## src/rtl/imu_spi_responder_if.sv

```systemverilog
// imu_spi_responder_if: SPI bus between the flight-controller master and the IMU responder
interface imu_spi_responder_if;
    logic ss;
    logic sck;
    logic mosi;
    logic miso;
    modport master (output ss, sck, mosi, input miso);
    modport slave (input ss, sck, mosi, output miso);
endinterface

```

## src/rtl/imu_spi_responder.sv

```systemverilog
// imu_spi_responder: SPI mode-0 slave serving a coherent snapshot of the 9-word IMU register bank
module imu_spi_responder #(
    parameter int SYNC_STAGES = 2,
    parameter logic [7:0] CMD_READ = 8'hA5
) (
    input  logic clock,
    input  logic reset,
    imu_spi_responder_if.slave spi,
    input  logic wr_en,
    input  logic [3:0] wr_addr,
    input  logic [15:0] wr_data,
    output logic busy,
    output logic frame_done,
    output logic frame_err,
    output logic [4:0] byte_count
);
    localparam logic [1:0] IDLE = 2'd0;
    localparam logic [1:0] CMD = 2'd1;
    localparam logic [1:0] DATA = 2'd2;

    logic [SYNC_STAGES-1:0] ss_sync, sck_sync, mosi_sync;
    logic ss_prev, sck_prev;
    logic ss_s, sck_s, mosi_s;
    logic ss_fall, ss_rise, sck_rise, sck_fall;
    logic [1:0] state;
    logic [15:0] bank [9];
    logic valid;
    logic [143:0] snap;
    logic [7:0] rx, tx, tx_next, cmd;
    logic [7:0] rx_new, cmd_now;
    logic [2:0] bit_cnt;
    logic [4:0] byte_cnt, byte_inc;

    assign ss_s = ss_sync[SYNC_STAGES-1];
    assign sck_s = sck_sync[SYNC_STAGES-1];
    assign mosi_s = mosi_sync[SYNC_STAGES-1];
    assign ss_fall = ss_prev & ~ss_s;
    assign ss_rise = ~ss_prev & ss_s;
    assign sck_rise = ~sck_prev & sck_s;
    assign sck_fall = sck_prev & ~sck_s;
    assign rx_new = {rx[6:0], mosi_s};
    assign cmd_now = (state == CMD) ? rx_new : cmd;
    assign byte_inc = (byte_cnt == 5'd31) ? byte_cnt : byte_cnt + 5'd1;
    assign busy = (state != IDLE);
    assign spi.miso = busy & tx[7];

    // Synchronize SPI pins; ss resets low so a frame already in progress at reset release never shows a falling edge
    always_ff @(posedge clock or negedge reset) begin
        if (!reset) begin
            ss_sync <= '0;
            sck_sync <= '0;
            mosi_sync <= '0;
            ss_prev <= 1'b0;
            sck_prev <= 1'b0;
        end else begin
            ss_sync <= {ss_sync[SYNC_STAGES-2:0], spi.ss};
            sck_sync <= {sck_sync[SYNC_STAGES-2:0], spi.sck};
            mosi_sync <= {mosi_sync[SYNC_STAGES-2:0], spi.mosi};
            ss_prev <= ss_s;
            sck_prev <= sck_s;
        end
    end

    // Register bank written by local logic; out-of-range addresses are dropped
    always_ff @(posedge clock or negedge reset) begin
        if (!reset) begin
            for (int i = 0; i < 9; i++) bank[i] <= '0;
            valid <= 1'b0;
        end else if (wr_en && wr_addr <= 4'd8) begin
            bank[wr_addr] <= wr_data;
            valid <= 1'b1;
        end
    end

    // Frame engine: snapshot on select, shift on synced SCK edges, report status on deselect
    always_ff @(posedge clock or negedge reset) begin
        if (!reset) begin
            state <= IDLE;
            snap <= '0;
            rx <= '0;
            tx <= '0;
            tx_next <= '0;
            cmd <= '0;
            bit_cnt <= '0;
            byte_cnt <= '0;
            frame_done <= 1'b0;
            frame_err <= 1'b0;
            byte_count <= '0;
        end else begin
            frame_done <= 1'b0;
            if (state == IDLE) begin
                if (ss_fall) begin
                    state <= CMD;
                    snap <= {bank[0], bank[1], bank[2], bank[3], bank[4],
                             bank[5], bank[6], bank[7], bank[8]};
                    tx <= {7'b0, valid};
                    bit_cnt <= '0;
                    byte_cnt <= '0;
                end
            end else if (ss_rise) begin
                state <= IDLE;
                frame_done <= 1'b1;
                frame_err <= (bit_cnt != 3'd0) || (state == DATA && cmd != CMD_READ);
                byte_count <= byte_cnt;
            end else if (sck_rise) begin
                rx <= rx_new;
                bit_cnt <= bit_cnt + 3'd1;
                if (bit_cnt == 3'd7) begin
                    byte_cnt <= byte_inc;
                    snap <= {snap[135:0], 8'h00};
                    tx_next <= (cmd_now == CMD_READ) ? snap[143:136] : 8'hFF;
                    if (state == CMD) begin
                        state <= DATA;
                        cmd <= rx_new;
                    end
                end
            end else if (sck_fall) begin
                tx <= (bit_cnt == 3'd0) ? tx_next : {tx[6:0], 1'b0};
            end
        end
    end
endmodule

```

## src/flat_wrapper.sv

```systemverilog
// flat-port wrapper written by rule: the top's interface ports become plain ports
module imu_spi_responder_flat 
#(
    parameter int SYNC_STAGES = 2,
    parameter logic [7:0] CMD_READ = 8'hA5
)
  (clock, reset, wr_en, wr_addr, wr_data, busy, frame_done, frame_err, byte_count, spi_ss, spi_sck, spi_mosi, spi_miso);
  imu_spi_responder_if spi_i ();
  input  logic clock;
  input  logic reset;
  input  logic wr_en;
  input  logic [3:0] wr_addr;
  input  logic [15:0] wr_data;
  output logic busy;
  output logic frame_done;
  output logic frame_err;
  output logic [4:0] byte_count;
  input wire logic [$bits(spi_i.ss)-1:0] spi_ss;
  input wire logic [$bits(spi_i.sck)-1:0] spi_sck;
  input wire logic [$bits(spi_i.mosi)-1:0] spi_mosi;
  output wire logic [$bits(spi_i.miso)-1:0] spi_miso;
  assign spi_i.ss = spi_ss;
  assign spi_i.sck = spi_sck;
  assign spi_i.mosi = spi_mosi;
  assign spi_miso = spi_i.miso;
  imu_spi_responder #(.SYNC_STAGES(SYNC_STAGES), .CMD_READ(CMD_READ)) u_core (.clock(clock), .reset(reset), .spi(spi_i), .wr_en(wr_en), .wr_addr(wr_addr), .wr_data(wr_data), .busy(busy), .frame_done(frame_done), .frame_err(frame_err), .byte_count(byte_count));
endmodule
```

## config.mk

```make
export PLATFORM = asap7
export DESIGN_NAME = imu_spi_responder_flat
export DESIGN_NICKNAME = d
export VERILOG_FILES = /design/src/rtl/imu_spi_responder_if.sv /design/src/rtl/imu_spi_responder.sv /design/src/flat_wrapper.sv
export SDC_FILE = /design/constraint.sdc
export NUM_CORES = 1
export LEC_CHECK = 0
export BUFFER_PORTS_ARGS = -buffer_cell BUFx2_ASAP7_75t_R
export CAP_MARGIN = 20
export CORE_UTILIZATION = 55
export CORNER = TC
export DETAILED_ROUTE_END_ITERATION = 7
export PLACE_DENSITY_LB_ADDON = 0.2
export SLEW_MARGIN = 10
export SYNTH_ARGS = -nofsm -noshare
export SYNTH_HDL_FRONTEND = slang
export SYNTH_SLANG_ARGS = --single-unit
```

## constraint.sdc

```tcl
# times in ps, capacitances in fF
create_clock -name clock -period 815 [get_ports clock]
set_clock_uncertainty 5 [all_clocks]
set_input_delay 0 -clock clock [delete_from_list [all_inputs] [get_ports clock]]
set_output_delay 0 -clock clock [all_outputs]
set_load 1 [all_outputs]
```

==> results of run 1 <==
[Yosys cell counts]
cell,n
AND2x2,21
AND2x4,1
AND3x1,141
AND3x2,1
AND4x1,4
AND5x1,4
AO21x1,194
AO221x1,139
AO22x1,1
AO32x1,2
AO33x2,2
AOI21x1,10
AOI221x1,1
AOI22x1,10
BUFx12f,1
BUFx2,163
BUFx3,10
BUFx6f,7
DFFASRHQNx1,345
INVx1,43
INVx2,1
NAND2x1,124
NAND3x1,1
NOR2x1,48
NOR2x2,1
NOR3x1,1
OA211x2,9
OA21x2,115
OAI21x1,143
OAI22x1,8
OR2x2,2
OR3x1,14
OR4x1,5
TIEHIx1,1
[layer usage]
| metal | vias to the layer above | GRT usage (%) |
|---|---|---|
| M7 | - | 0 |
| M3 | 1479 | 25.10 |
| M5 | 2 | 1.911 |
| M4 | 113 | 1.463 |
| M2 | 9510 | 27.29 |
| M1 | 5996 | - |
| M6 | 0 | 0 |
[flip-flops by register name, indices dropped and copies added (netlist names), 2 cells and up]
name               cells
u_core.bank          144
u_core.bit_cnt         3
u_core.byte_cnt        5
u_core.byte_count      5
u_core.cmd             8
u_core.mosi_sync       2
u_core.rx              7
u_core.sck_sync        2
u_core.snap          144
u_core.ss_sync         2
u_core.state           2
u_core.tx              8
u_core.tx_next         8
[placed cells by master, fill, tap and decap left out, drive strengths merged, types with 2 or more instances in the layout]
| cell | instances |
|---|---|
| AO33 | 2 |
| OA21 | 115 |
| OA211 | 9 |
| AOI22 | 10 |
| OAI22 | 8 |
| TIEHI | 345 |
| AND2 | 22 |
| OR4 | 5 |
| AND5 | 4 |
| AND4 | 4 |
| OR3 | 14 |
| OR2 | 2 |
| NOR2 | 49 |
| OAI21 | 143 |
| BUF | 190 |
| AOI21 | 10 |
| NAND2 | 124 |
| DFFASRHQN | 345 |
| AND3 | 142 |
| AO21 | 194 |
| AO32 | 2 |
| INV | 52 |
| AO221 | 139 |
[critical path: stages, from the launching register on]
cell and delay (ps):
DFFASRHQNx1 97, OR3x1 39, BUFx6f 77, AND2x2 48
AOI21x1 16, BUFx10 39, OAI21x1 42
[kinds of logic (layout without fill, tap and decap cells)]
| family | after synthesis | in the layout | share of synthesized area, % |
|---|---|---|---|
| compound gates | 634 | 634 | 28.44 |
| buf+inv | 225 | 243 | 6.370 |
| flops | 345 | 345 | 52.13 |
| other cells | 1 | 345 | 0.01743 |
| simple gates | 368 | 368 | 13.04 |
[final timing paths]
path,startpoint,end,slack [ps],cells after the start
max,u_core.bit_cnt[0],u_core.snap[48],302,6
min,reset,u_core.bank[64],-5,5
max reg2reg,u_core.bit_cnt[0],u_core.snap[48],302,6
min reg2reg,u_core.mosi_sync[0],u_core.mosi_sync[1],36,1
max in group asynchronous,reset,u_core.tx_next[3],716,5
min in group clock,wr_addr[2],u_core.bank[21],3,4
[where the power goes]
| part | leakage, nW | switching [mW] | total [mW] | internal [mW] |
|---|---|---|---|---|
| Clock | 12.1 | 0.179 | 0.372 | 0.192 |
| Combinational | 102 | 0.219 | 0.468 | 0.249 |
| Sequential | 61.4 | 0.137 | 0.838 | 0.701 |
[cell type report]
| type | instances | share of cell area [%] |
|---|---|---|
| Multi-Input combinational cell | 1002 | 37.43 |
| Inverter | 44 | 0.7184 |
| Clock inverter | 9 | 0.3303 |
| Tap cell | 156 | 1.636 |
| Sequential cell | 345 | 47.03 |
| Tie cell | 345 | 5.427 |
| Timing Repair Buffer | 163 | 4.798 |
| Clock buffer | 27 | 2.627 |
[stage by stage]
stage               hold slack, ps  cell area, um2  setup slack [ps]
finish                      -4.925           278.1             301.8
global route                0.6769           278.1             331.9
CTS                      0.0002706           277.4             361.7
detailed placement          0.8755           261.3             376.5
global placement            0.4633           261.3             381.7
floorplan                   -26.16           265.9             492.8
[repair_timing]
item	CTS	global route
endpoints found under the hold margin	312	0
setup endpoints to repair	0	0
hold buffers	107	0
==> results.yml, run 1 <==
route:
  wirelength_m2_um: 1616
  avgRoutedWirePerCell_um: 2.454
  wl_m4_um: 670
  via_per_inst: 8.178
  drtAntennaViolNets: 0
  wl_um: 5132
  routed-wl-m3_um: 2704
  drt_pre_antenna_iters: 5
  routed-via-count: 17100
  route.detailed.drc: 0
  drt_iter0_drc: 773
placed_design:
  place_hpwl_um: 2568
  gp_congestion: 0.5464
  io_buffers: 34
  placed_cells_incl_taps: 1946
clocking:
  cts_root_buf: "BUFx8"
  cts_tree: "built"
  htreeDepth: 1
  cts_setup_buffers: 0
  cts_sinks: 345
  cts.path.max_buffers: 3
  cts.clk_slew.worst_paths_ps: 18
  cts_buffers: 20
  clock_latency_ps: 92
global_route:
  grt_pass1_vias: 15791
  grt_usage_pct: 11.43
  grt_max_degree: 165
  grt-ovfl-total: 0
  grt_pass1_wl_um: 8247
floorplanning:
  core_area_um2: 449.2
  start_util_pct: 55.85
  die_y_um: 23.36
  die-area_um2: 545.5
  io_pins: 35
  rows: 78
  die_w_um: 23.36
final_layout:
  drive_above_1_share_pct: 18.19
  multi_input_area_um2: 104.1
  fin_cells: 2091
  fill_cells: 2224
  area_delta_synth_final_pct: 10.83
  insertedDiodeCount: 0
  finalNetCount: 1947
  seq_area_um2: 130.8
  postLayoutCoreUtil_pct: 61.90
critical_path:
  cp_max_fo: 137
  endpoint_kind: "flip-flop"
  crit_arrival_ps: 570
  crit_type: "flip-flop to flip-flop"
  required_ps: 872
  crit_path_start_kind: "flip-flop"
timing:
  slew_headroom_pct: -10.07
  finalCritPeriodShare_pct: 62.97
  fmax_mhz: 1949
  tightest_slew_ps: 352.2
  min_period_ps: 513.2
  final_hold_viol_count: 1
  setup_viol: 0
  rsz0062_at_grt: "no"
  report.final.slew_viol_count: 36
  final.setup.tns_ps: 0
  hold_ws_ps: -4.925
pwr:
  p_per_area_nw_per_um2: 6034
  vdd_ir_drop_max_mv: 3.446
  p_leak_nw: 175.4
  total_power_mw: 1.678
min_path:
  hold_path.class: "primary input to asynchronous set/reset pin"
synth:
  synth-seq-cells: 345
  netlist_area_um2: 250.9
  synthTopCellsByArea: "DFFASRHQNx1 (52%), AO221x1 (8.1%), AO21x1 (6.8%)"
  synth_area_leader_cell: "DFFASRHQNx1"
  yosys_warnings: 1
  synth_cell_type_count: 34
  synth_top_area_share_pct: 52.13
  ys_seq_area_share_pct: 52.13
  syn_avg_cell_area_um2: 0.1595
  synth_cells: 1573
job:
  maxCapViolCount: 0
status:
  violations: "hold timing, slew limit"
  outcome: "finished with violations"
Power figures use the tool's default switching activity.
==> inputs of run 2 (changes only) <==
==> constraint.sdc (replaced) <==
# times in ps, capacitances in fF
create_clock -name clock -period 537 [get_ports clock]
set_clock_uncertainty 5 [all_clocks]
set_input_delay 0 -clock clock [delete_from_list [all_inputs] [get_ports clock]]
set_output_delay 0 -clock clock [all_outputs]
set_load 1 [all_outputs]
==> results.yml, run 2 (synthesis gave the netlist of run 1 again) <==
floorplanning:
  io_pins: 35
  die_w_um: 23.36
  rows: 78
  start_util_pct: 55.85
  core_area_um2: 449.2
  die-area_um2: 545.5
  die_y_um: 23.36
route:
  route.detailed.drc: 0
  routed-via-count: 17193
  via_per_inst: 8.191
  avgRoutedWirePerCell_um: 2.434
  wl_um: 5108
  drtAntennaViolNets: 0
  drt_pre_antenna_iters: 5
  drt_iter0_drc: 728
final_layout:
  reg_top3: "u_core.bank x144, u_core.snap x144"
  area_delta_synth_final_pct: 11.05
  multi_input_area_um2: 104.1
  drive_above_1_share_pct: 18.53
  fin_cells: 2099
  finalNetCount: 1956
  layout_common_cells: "DFFASRHQNx1 (345), TIEHIx1 (345), AO21x1 (194), BUFx2 (156), OAI21x1 (143)"
  seq_area_um2: 130.8
  fill_cells: 2212
  postLayoutCoreUtil_pct: 62.02
  insertedDiodeCount: 0
  stdcell_area_um2: 278.6
critical_path:
  regToRegEndpoint: "u_core.snap[41]"
  endpoint_kind: "flip-flop"
  cp_max_fo: 126
  cp_top_family: "buffers and inverters"
  timing.critical_path.buf_inv: 3
  crit_path_start_kind: "flip-flop"
  critPathSlowestCell: "DFFASRHQNx1"
  r2r-start: "u_core.state[0]"
  crit_type: "flip-flop to flip-flop"
  reg2regPathDepth: 7
  r2r_setup_slack_ps: 69
  required_ps: 592
  crit_arrival_ps: 523
  critical_path.cell_chain: "AND2x4 -> INVx6 -> BUFx10 -> BUFx24 -> AO21x1 -> AO221x1 -> OAI21x1"
  slowest_delay_ps: 66
global_route:
  grt_pass1_wl_um: 8137
  grt_max_degree: 226
  grt_pass1_vias: 15320
  grt_usage_pct: 11.34
  grt-ovfl-total: 0
timing:
  fin_ws_ps: 69.18
  rsz0062_at_grt: "no"
  min_period_ps: 467.8
  hold_ws_ps: 1.658
  final_hold_viol_count: 0
  tightest_slew_ps: 559.1
  slew_headroom_pct: -74.73
  fmax_mhz: 2138
  report.final.slew_viol_count: 234
  finalCritPeriodShare_pct: 87.12
  final.setup.tns_ps: 0
  setup_viol: 0
placed_design:
  pre_cts_slack_ps: 141.1
  placed_cells_incl_taps: 1946
  place_hpwl_um: 2593
  io_buffers: 34
  gp_congestion: 0.5514
  placed_area_um2: 261.8
pwr:
  p_leak_nw: 176.3
  total_power_mw: 2.533
  pwr-share-clk_pct: 21.6
  p_per_area_nw_per_um2: 9090
  switching_share_pct: 31.65
  vdd_ir_drop_max_mv: 4.583
  power.internal_mw: 1.731
  sequentialPowerShare_pct: 50.1
  p_switching_mw: 0.8015
  power_frac_comb_pct: 28.3
status:
  violations: "slew limit"
  outcome: "finished with violations"
clocking:
  cts_hold_buf: 117
  cts.clk_slew.worst_paths_ps: 21
  cts.path.max_buffers: 3
  cts_sinks: 345
  cts_buffers: 20
  clock_latency_ps: 91
  cts_setup_buffers: 0
  cts_tree: "built"
  htreeDepth: 1
  cts_root_buf: "BUFx8"
min_path:
  hold_path.class: "primary input to flip-flop"
  hp-start: "wr_addr[1]"
  hold_end: "u_core.bank[137]"
  holdPathStages: 6
job:
  maxCapViolCount: 0
## run 2: changes by cell type in the layout (fill, tap and decap cells not counted)
cell          previous run  this run
BUFx24                   0         2
INVx8                    0         1
BUFx3                   13        11
BUFx2                  140       156
CKINVDCx5p33             1         0
BUFx6f                   6         5
INVx4                    1         2
BUFx16f                 20        18
INVx3                    7         1
## run 2: worst reg2reg max path, stage delays in order, from the launching register on
cell and delay, ps:
DFFASRHQNx1 66, AND2x4 32, INVx6 27, BUFx10 57
BUFx24 75, AO21x1 132, AO221x1 35, OAI21x1 10
## run 2: how the worst max path moves through the flow
stage | from | to | slack (ps) | depth (start not counted)
floorplan | u_core.state[1] | u_core.snap[136] | 215 | 11
global placement | u_core.state[0] | u_core.tx_next[1] | 144 | 6
detailed placement | u_core.state[1] | u_core.byte_cnt[2] | 141 | 7
CTS | u_core.state[1] | u_core.snap[21] | 138 | 7
global route | u_core.state[1] | u_core.snap[1] | 103 | 7
finish | u_core.state[0] | u_core.snap[41] | 69 | 7
## run 2: layout make-up
type / instances / area share (%)
sequential: 345 / 46.94
clock buffer: 31 / 2.632
multi-input combinational: 1002 / 37.35
tie: 345 / 5.416
tap: 156 / 1.633
clock inverter: 4 / 0.1413
inverter: 44 / 0.7169
timing repair buffer: 172 / 5.165
## run 2: routing by layer
| metal | global-route usage, % | up-vias | wire length [um] |
|---|---|---|---|
| M1 | - | 6013 | - |
| M2 | 27.61 | 9465 | 1590 |
| M3 | 24.18 | 1603 | 2644 |
| M4 | 1.900 | 110 | 756 |
| M5 | 1.807 | 2 | 115 |
| M6 | 0 | 0 | 1 |
| M7 | 0 | - | 0 |
## run 2: power by group through the flow
stage | registers (mW) | clock network [mW] | logic (mW)
6_report | 1.27 | 0.548 | 0.716
5_1_grt | 1.28 | 0.573 | 0.746
4_1_cts | 1.27 | 0.552 | 0.702
3_5_place_dp | 1.28 | 0 | 0.680
3_3_place_gp | 1.28 | 0 | 0.669
2_1_floorplan | 1.25 | 0 | 0.637
==> inputs of run 3 (changes only) <==
--- a/config.mk
+++ b/config.mk
@@ -10,7 +10,7 @@
 export CORE_UTILIZATION = 55
 export CORNER = TC
 export DETAILED_ROUTE_END_ITERATION = 7
-export PLACE_DENSITY_LB_ADDON = 0.2
+export PLACE_DENSITY = 0.75
 export SLEW_MARGIN = 10
 export SYNTH_ARGS = -nofsm -noshare
 export SYNTH_HDL_FRONTEND = slang
==> results.yml, run 3 (synthesis gave the netlist of run 1 again) <==
status:
  outcome: "finished with violations"
  violations: "slew limit"
clocking:
  cts_setup_buffers: 0
  cts.clk_slew.worst_paths_ps: 20
  htreeDepth: 1
  cts_sinks: 345
  cts_tree: "built"
  cts_root_buf: "BUFx8"
  cts.path.max_buffers: 3
  cts_hold_buf: 116
  cts_buffers: 20
  clock_latency_ps: 94
floorplanning:
  io_pins: 35
  die_y_um: 23.36
  rows: 78
  die_w_um: 23.36
  start_util_pct: 55.85
  die-area_um2: 545.5
  core_area_um2: 449.2
route:
  wl_m4_um: 718
  via_per_inst: 8.258
  highest_layer: "M5"
  wl_um: 5088
  drt_pre_antenna_iters: 5
  wirelength_m2_um: 1579
  routed-via-count: 17341
  avgRoutedWirePerCell_um: 2.423
  drt_iter0_drc: 936
  drtAntennaViolNets: 0
  routed-wl-m3_um: 2679
  route.detailed.drc: 0
critical_path:
  crit_type: "flip-flop to flip-flop"
  required_ps: 597
  cp_max_fo: 139
  critPathSlowestCell: "DFFASRHQNx1"
  startpoint: "u_core.state[0]"
  r2r-start: "u_core.state[0]"
  r2r_setup_slack_ps: 135
  crit_arrival_ps: 462
  setup.worst_path.end: "u_core.snap[46]"
  reg2regPathDepth: 6
  regToRegEndpoint: "u_core.snap[46]"
  endpoint_kind: "flip-flop"
  crit_path_start_kind: "flip-flop"
  slowest_delay_ps: 65
  critical_path.cell_chain: "AND2x4 -> INVx6 -> BUFx6f -> AO21x1 -> AO221x1 -> OAI21x1"
pwr:
  p_leak_nw: 176.1
  switching_share_pct: 31.87
  power.internal_mw: 1.721
  pwr-share-clk_pct: 21.5
  vdd_ir_drop_max_mv: 4.737
  power_frac_comb_pct: 28.2
  sequentialPowerShare_pct: 50.3
  p_switching_mw: 0.8050
  p_per_area_nw_per_um2: 9066
global_route:
  grt_max_degree: 145
  grt-ovfl-total: 0
  grt_pass1_wl_um: 8076
  grt_pass1_vias: 15578
  grt_usage_pct: 11.20
timing:
  rsz0062_at_grt: "no"
  final_hold_viol_count: 0
  slew_headroom_pct: -0.01656
  fin_ws_ps: 134.6
  report.final.slew_viol_count: 2
  min_period_ps: 402.4
  fmax_mhz: 2485
  tightest_slew_ps: 320.1
  final.setup.tns_ps: 0
  finalCritPeriodShare_pct: 74.94
  setup_viol: 0
final_layout:
  finalNetCount: 1957
  area_delta_synth_final_pct: 11.06
  postLayoutCoreUtil_pct: 62.03
  insertedDiodeCount: 0
  reg_top3: "u_core.bank x144, u_core.snap x144"
  drive_above_1_share_pct: 18.57
  layout_common_cells: "DFFASRHQNx1 (345), TIEHIx1 (345), AO21x1 (194), BUFx2 (156), OAI21x1 (143)"
placed_design:
  gp_congestion: 0.5650
  pre_cts_slack_ps: 151.9
  place_hpwl_um: 2581
  io_buffers: 34
min_path:
  hold_path.class: "primary input to flip-flop"
job:
  maxCapViolCount: 0
[run 3: cell type report]
class	count	area [um2]
Inverter	44	1.997
Sequential cell	345	130.8
Clock buffer	31	7.144
Tap cell	156	4.549
Timing Repair Buffer	173	14.38
Tie cell	345	15.09
Fill cell	2151	170.6
Multi-Input combinational cell	1002	104.1
Clock inverter	4	0.6124
[run 3: worst min path at each step]
| stage | from | end | cells after the start |
|---|---|---|---|
| after global routing | spi_mosi | u_core.mosi_sync[0] | 7 |
| after detailed placement | spi_ss | u_core.ss_sync[0] | 1 |
| final | wr_addr[0] | u_core.bank[59] | 6 |
| after CTS | wr_addr[0] | u_core.bank[59] | 6 |
| after global placement | spi_sck | u_core.sck_sync[0] | 1 |
| after floorplan | reset | u_core.bank[0] | 0 |
[run 3: critical path, delay by kind of cell, from the launching register on]
kind / cells / cell delay (ps)
AOI/OAI and AO/OA: 3 / 108
buffers and inverters: 2 / 73
DFF: 1 / 65
and+or+nand+nor: 1 / 31
[run 3: metrics by stage]
| step | cell area (um2) | total power [mW] | hold WS [ps] | cells |
|---|---|---|---|---|
| 4_1_cts | 277.9 | 2.515 | 1.161 | 2098 |
| 3_5_place_dp | 261.6 | 1.962 | 0.5691 | 1947 |
| 5_1_grt | 278.6 | 2.597 | 2.129 | 2100 |
| 6_report | 278.6 | 2.526 | 4.607 | 2100 |
| 2_1_floorplan | 265.9 | 1.886 | -26.16 | 1917 |
| 3_3_place_gp | 261.6 | 1.949 | 0.4458 | 1947 |
[run 3: layer usage]
layer / global-route usage (%) / up-vias
M1: - / 6015
M2: 27.01 / 9603
M3: 24.39 / 1601
M4: 1.441 / 122
M5: 1.867 / 0
M6: 0 / 0
M7: 0 / -
[run 3: power by group through the flow]
stage / combinational [mW] / sequential (mW) / clock (mW)
finish: 0.712 / 1.27 / 0.542
global route: 0.747 / 1.28 / 0.566
CTS: 0.700 / 1.27 / 0.545
detailed placement: 0.679 / 1.28 / 0
global placement: 0.667 / 1.28 / 0
floorplan: 0.637 / 1.25 / 0
